[src/rtl/sum_acc_pkg.sv]
// rtl/sum_acc_pkg.sv - shared state enum, default widths and frame-counter width helper
package sum_acc_pkg;

  typedef enum logic [1:0] {
    IDLE  = 2'd0,
    ACCUM = 2'd1,
    HOLD  = 2'd2
  } state_t;

  localparam int IN_W_DEF  = 4;
  localparam int ACC_W_DEF = 8;

  // frame_cnt must reach BURST_LEN itself, hence the +1
  function automatic int cnt_w(input int burst_len);
    return $clog2(burst_len + 1);
  endfunction

endpackage

[src/rtl/acc_sat_adder.sv]
// rtl/acc_sat_adder.sv - ACC_W + (IN_W+1) adder with carry out; clamps to all-ones when ACC_SAT_EN is defined
module acc_sat_adder #(
  parameter int IN_W  = 4,
  parameter int ACC_W = 8
) (
  input  logic [ACC_W-1:0] i_acc,
  input  logic [IN_W:0]    i_val,
  output logic [ACC_W-1:0] o_sum,
  output logic             o_carry
);

  logic [ACC_W:0] w_full;

  assign w_full  = {1'b0, i_acc} + {{(ACC_W - IN_W){1'b0}}, i_val};
  assign o_carry = w_full[ACC_W];

`ifdef ACC_SAT_EN
  // once clamped, any further non-zero add carries again, so the clamp persists
  assign o_sum = o_carry ? {ACC_W{1'b1}} : w_full[ACC_W-1:0];
`else
  assign o_sum = w_full[ACC_W-1:0];
`endif

endmodule

[src/rtl/sum_accumulator.sv]
// rtl/sum_accumulator.sv - accumulates BURST_LEN adder results into a frame total on a valid/ready output; ACC_SAT_EN selects clamping
module sum_accumulator
  import sum_acc_pkg::*;
#(
  parameter int IN_W      = IN_W_DEF,
  parameter int ACC_W     = ACC_W_DEF,
  parameter int BURST_LEN = 16,
  parameter int DROP_W    = 8
) (
  input  logic                            clk,
  input  logic                            rst,
  input  logic                            in_valid,
  input  logic [IN_W-1:0]                 in_sum,
  input  logic                            in_c5,
  output logic                            out_valid,
  input  logic                            out_ready,
  output logic [ACC_W-1:0]                out_acc,
  output logic                            out_ovf,
  output logic [cnt_w(BURST_LEN)-1:0]     frame_cnt,
  output logic [DROP_W-1:0]               out_drop
);

  localparam int              CNT_W = cnt_w(BURST_LEN);
  localparam logic [CNT_W-1:0] LAST = CNT_W'(BURST_LEN);

  state_t             r_state;
  logic [ACC_W-1:0]   r_acc;
  logic               r_ovf;
  logic [CNT_W-1:0]   r_cnt;
  logic [DROP_W-1:0]  r_drop;
  logic               r_valid;

  state_t             w_state_next;
  logic [ACC_W-1:0]   w_acc_next;
  logic               w_ovf_next;
  logic [CNT_W-1:0]   w_cnt_next;
  logic [DROP_W-1:0]  w_drop_next;
  logic               w_start;
  logic [CNT_W-1:0]   w_cnt_inc;
  logic [ACC_W-1:0]   w_add_a;
  logic [ACC_W-1:0]   w_sum;
  logic               w_carry;

  // a fresh frame adds onto zero, so its first sample can never carry
  assign w_add_a   = (r_state == ACCUM) ? r_acc : '0;
  assign w_cnt_inc = r_cnt + CNT_W'(1);

  acc_sat_adder #(
    .IN_W  (IN_W),
    .ACC_W (ACC_W)
  ) u_adder (
    .i_acc   (w_add_a),
    .i_val   ({in_c5, in_sum}),
    .o_sum   (w_sum),
    .o_carry (w_carry)
  );

  always_ff @(posedge clk) begin
    if (rst) begin
      r_state <= IDLE;
      r_acc   <= '0;
      r_ovf   <= 1'b0;
      r_cnt   <= '0;
      r_drop  <= '0;
      r_valid <= 1'b0;
    end else begin
      r_state <= w_state_next;
      r_acc   <= w_acc_next;
      r_ovf   <= w_ovf_next;
      r_cnt   <= w_cnt_next;
      r_drop  <= w_drop_next;
      r_valid <= (w_state_next == HOLD);
    end
  end

  always_comb begin
    w_state_next = r_state;
    w_acc_next   = r_acc;
    w_ovf_next   = r_ovf;
    w_cnt_next   = r_cnt;
    w_drop_next  = r_drop;
    w_start      = 1'b0;
    case (r_state)
      IDLE: w_start = in_valid;
      ACCUM: begin
        if (in_valid) begin
          w_acc_next = w_sum;
          w_ovf_next = r_ovf | w_carry;
          w_cnt_next = w_cnt_inc;
          if (w_cnt_inc == LAST) w_state_next = HOLD;
        end
      end
      HOLD: begin
        if (out_ready) begin
          if (in_valid) begin
            w_start = 1'b1;
          end else begin
            w_state_next = IDLE;
            w_cnt_next   = '0;
          end
        end else if (in_valid && (r_drop != {DROP_W{1'b1}})) begin
          w_drop_next = r_drop + DROP_W'(1);
        end
      end
      default: w_state_next = IDLE;
    endcase
    if (w_start) begin
      w_acc_next   = w_sum;
      w_ovf_next   = 1'b0;
      w_cnt_next   = CNT_W'(1);
      w_state_next = (BURST_LEN == 1) ? HOLD : ACCUM;
    end
  end

  assign out_valid = r_valid;
  assign out_acc   = r_acc;
  assign out_ovf   = r_ovf;
  assign frame_cnt = r_cnt;
  assign out_drop  = r_drop;

endmodule

[config.mk]
export PLATFORM = ihp-sg13g2
export DESIGN_NAME = sum_accumulator
export DESIGN_NICKNAME = d
export VERILOG_FILES = /design/src/rtl/sum_acc_pkg.sv /design/src/rtl/acc_sat_adder.sv /design/src/rtl/sum_accumulator.sv
export SDC_FILE = /design/constraint.sdc
export NUM_CORES = 1
export LEC_CHECK = 0
export ABC_AREA = 1
export BUFFER_PORTS_ARGS = -buffer_cell sg13g2_buf_2
export CORE_MARGIN = 22
export CORE_UTILIZATION = 57
export DETAILED_ROUTE_END_ITERATION = 8
export GPL_TIMING_DRIVEN = 0
export PLACE_DENSITY = 0.88
export SETUP_SLACK_MARGIN = 0.3
export SLEW_MARGIN = 20
export SYNTH_ARGS = -nofsm -noshare
export SYNTH_HDL_FRONTEND = slang
export SYNTH_SLANG_ARGS = --single-unit
export TNS_END_PERCENT = 20
[constraint.sdc]
create_clock -name clk -period 3.6 [get_ports clk]
set_clock_uncertainty 0.2 [all_clocks]
set_input_delay 0.72 -clock clk [delete_from_list [all_inputs] [get_ports clk]]
set_output_delay 0.72 -clock clk [all_outputs]
set_load 0.01 [all_outputs]
# Yosys cells after proc, flatten, opt, wreduce, memory -nomap -nowiden
# Cells that the tools add are included.
# W data, S select, Z words.
[op_classes]
magnitude_cmp = 0
div = 0
mux = 18
reduce_logical = 12
shifts = 0
add_sub_neg = 3
n_mul = 0
bitwise_logic = 2
eq_ne = 11
[op_table]
columns = ["op", "n"]
rows = [
  ["$mux W8", 4],
  ["$mux W5", 3],
  ["$mux W2", 5],
  ["$pmux W5 S2", 1],
  ["$add A8 B5 Y9", 1],
  ["$ne A3 B3 Y1 const B", 3],
  ["$add A8 B1 Y8 const B", 1],
  ["$ne A8 B8 Y1 const B", 1],
  ["$reduce_and A4 Y1", 2],
  ["$ne A2 B2 Y1 const B", 3],
  ["$pmux W2 S3", 1],
  ["$reduce_bool A2 Y1", 3],
  ["$add A5 B1 Y5 const B", 1],
  ["$eq A5 B5 Y1 const B", 1],
  ["$eq A2 B2 Y1 const B", 2],
  ["$reduce_and A2 Y1", 2],
  ["$mux W1", 3],
  ["$reduce_and A3 Y1", 1],
  ["$reduce_bool A3 Y1", 1],
  ["$eq A2 B1 Y1 const B", 1],
  ["$logic_not A2 Y1", 1],
  ["$pmux W1 S2", 1],
  ["$reduce_or A2 Y1", 1],
  ["$logic_and A1 B1 Y1", 1],
  ["other kinds (2)", 2],
]
[totals]
in_bits = 9
latch_bits = 0
elab_cells = 53
output_inout_bits = 23
romBits = 0
memories = 0
register_bits = 25
mem_bits_rw = 0

# Depth between registers and ports, before layout
[logic_depth]
depth_word = 7
depth_mapped = 15
depth_no_buf = 15

# Hierarchy
# A second synthesis with hierarchy kept.
[unflattened]
cells_unflattened = 183
area_unflattened_um2 = 2576.4
[by_module_without_submodules]
columns = ["mod", "cells_per_inst", "n_inst", "area_each_um2", "seq_area_each_um2"]
rows = [
  ["sum_accumulator", 152, 1, 2253.4, 1175.7],
  ["acc_sat_adder", 31, 1, 323.0, 0.0],
]

# Worst setup path before layout
# No wires, ideal clock.
[synth_timing]
path_type = "in2reg"
start = "input port in_valid"
end = "register r_drop[5], in the netlist out_drop[5]"
setup_time_ns = 0.124
path_stages = 11
arrival_time_ns = 1.611
path_buffers = 0
required_ns = 3.276
slack_ns = 1.666
cell_sequence = "inv_4 nor2_1 inv_1 nor3_1 nand2_1 nor2_1 nand2_1 nor2_1 and2_1 xnor2_1 nor2_1"
[synth_between]
elab_chain_cells = 2
[synth_lines]
columns = ["element", "line_no", "text"]
rows = [
  ["start, declared", "sum_accumulator.sv:12", "input logic in_valid,"],
  ["$logic_and A1 B1 Y1", "sum_accumulator.sv:101", "end else if (in_valid && (r_drop != {DROP_W{1'b1}})) begin"],
  ["$reduce_and A3 Y1 (no source line)", "-", ""],
  ["end signal, assigned", "sum_accumulator.sv:71", "r_drop <= w_drop_next;"],
  ["end, declared", "sum_accumulator.sv:30", "logic [DROP_W-1:0] r_drop;"],
]
# No other way between the ends.
# A chain may end at the register's enable or synchronous reset.

# Worst setup path in the final report
# Ends and elaborated chain as after synthesis.

==> results.md <==
* Clock slew at reported path FFs at 60 ps
* PD cells at 170 nW/µm²
* Hold Path Class: reg2reg
* Iteration-0 DRC Markers at 74
* Mapped Area at 2420 µm²
* TritonCTS Sinks at 24
* Largest net degree at the start of global routing at 9
* Highest Clock Rate at 492 MHz
* # IOs at 32
* H-tree depth at 2
* Clk Latency, worst-skew pair at 190 ps
* Diode count at 0
* Via density at 4.96
* Mapped Cells at 172
* Distinct cells, synth at 19
* Vias in the first global route at 1158
* Total GRT Usage at 0.0521
* NumNets Final at 245
* DIE AREA at 11900 µm²
* Metal3 usage at 0.0747
* N_taps at 0
* Worst path required time at 3480 ps
* Metal4 wire length at 67 µm
* GR Util Metal4 at 0
* Synth area leaders: dfrbpq_1 (49%), a21oi_1 (7.1%), nor2_1 (6.9%)
* Crit path launch: in_valid
* Worst Tran Pin Value at 264 ps
* Per-cell routed wire length at 18.0 µm
* Synth cell count leaders: dfrbpq_1 (24), inv_1 (23), nor2_1 (23)
* DRT antenna net count at 0
* PortBufs at 31
* Final hold violation count at 0
* Max-fanout violation count at 0
* Worst Setup Start Kind: input pin
* Mean area per synthesized cell at 14.1 µm²
* Post-synth top area share at 0.485
* Hold Startpoint: frame_cnt[3]$_SDFFE_PP0P_
* Die H at 109 µm
* Count leader, synth: dfrbpq_1
* Post-DP HPWL at 3.52 mm
* First-pass GRT wire length at 6.95 mm
* CTS tree: built
* P&R area growth vs syn at 21.3%
* Metal3 WL at 1.73 mm
* Synth Flop Type: dfrbpq_1
* TritonRoute pass-1 iters at 4
* Hold buffers post-CTS at 0
* Worst Hold Slack at 109 ps
* Residual DRC count at 0
* Max-slew violations at 0
* Seq/Total Area, Yosys at 0.485
* CTS max path bufs at 2
* Setup violators final at 0
* GR peak layer: Metal2
* Max FO, Critical Path at 6
* Post-CTS Setup Inserts at 0
* DRT Metal2 WL at 2.42 mm
* TNS Setup at 0 ps
* Grt Metal2 use at 0.143
* Tmin final at 2030 ps
* Fin crit share at 0.564
* GRT overflow at 0
* Setup CP Type: in2reg
* Initial antenna violation count at 0
* # Max-Cap Violations at 0
* Leak at 83.8 nW
* Clk root buf: buf_2
* Row count at 17
* Worst Path Arrival at 1910 ps
* Core footprint at 4160 µm²
* VDD IR max at 1.23 mV
* Placer Congestion at 0.505
* Synth Warn # at 1
* Layout cell share with drive strength beyond 1 at 0.197
* Inserted Clock Buffers at 5
* Seq cells post-synth at 24
* RSZ-0062 raised after global routing: false
* # fillers at 226
* Crit. End Element: flip-flop
* Slew headroom at 0.895
* Reg2reg start: r_state[1]$_SDFF_PP0_
* Initial Util at 0.582
* DR vias at 1161
* Yosys top cell by area: dfrbpq_1
* Status: finished, final reports clean
* Post-CTS resize count at 0
* DRT Wirelength at 4.21 mm
* Die Wd at 109 µm
layout make-up:
type	count	area, µm²	share of cell area
tie cells	24	174	0.0593
plain buffers	2	14.5	0.00494
multi-input cells	119	1070	0.363
flip-flops and latches	24	1180	0.400
clock buffers	5	45.4	0.0154
repair buffers	34	303	0.103
inverters	26	158	0.0537
state kept, by name, indices dropped and copies added (netlist names):
| register | flops |
|---|---|
| out_ovf | 1 |
| frame_cnt | 5 |
| out_acc | 8 |
| r_state | 2 |
| out_drop | 8 |
cells by family after synthesis:
| kind of cell | count (synthesis) | share of synthesized area |
|---|---|---|
| simple gates | 81 | 0.280 |
| compound gates | 31 | 0.118 |
| buf+inv | 28 | 0.0712 |
| flops | 24 | 0.485 |
| xor+xnor | 7 | 0.0419 |
| other cells | 1 | 0.00300 |
through the flow:
stage          cell area (µm²)  instances  power (mW)  utilization  setup WS, ps
4_1_cts                   2940        234       0.502        0.705          1600
3_5_place_dp              2890        229       0.426        0.695          1400
2_1_floorplan             2590        195       0.409            -          1670
5_1_grt                   2940        234       0.518        0.705          1480
6_report                  2940        234       0.499        0.705          1570
3_3_place_gp              2870        226       0.424        0.689          1420
cells in the final DEF, fill, tap and decap left out, types with 2 or more instances in the layout:
cell / netlist / final
inv_4: 3 / 3
xnor2_1: 7 / 7
buf_2: 0 / 36
buf_1: 2 / 5
and2_1: 2 / 2
nand2b_1: 2 / 2
a21oi_1: 19 / 19
nor2_1: 23 / 23
dfrbpq_1: 24 / 24
nand2_2: 5 / 5
nor2b_1: 6 / 6
o21ai_1: 11 / 11
nor3_1: 12 / 12
nand3_1: 11 / 11
nand2_1: 18 / 18
inv_1: 23 / 23
tiehi: 1 / 24
final timing paths:
check	end	cells past startpoint	slack (ps)
worst max register to register	out_ovf$_SDFFE_PP0P_	15	1770
worst min register to register	frame_cnt[3]$_SDFFE_PP0P_	2	110
worst max-delay path	out_drop[5]$_SDFFE_PP0P_	12	1570
worst min-delay path	frame_cnt[3]$_SDFFE_PP0P_	2	110
per-layer routing:
metal | up-vias | part of all wire
Metal3 | 12 | 0.41
Metal4 | 0 | 0.016
Metal2 | 478 | 0.57
Metal5 | - | 0
Metal1 | 671 | -
critical path, stage by stage:
cell and delay, ps:
buf_2 70, inv_4 40, nor2_1 60, inv_1 60, nor3_1 230, nand2_1 130, nor2_1 120, nand2_1 90
nor2_1 120, and2_1 140, xnor2_1 90, nor2_1 40
report_power, final:
part           total (mW)  switching (mW)  internal [mW]
logic              0.0466          0.0287         0.0178
clock network      0.0790          0.0511         0.0278
registers           0.373         0.00493          0.368
total               0.499          0.0848          0.414
Power figures use the tool's default switching activity.
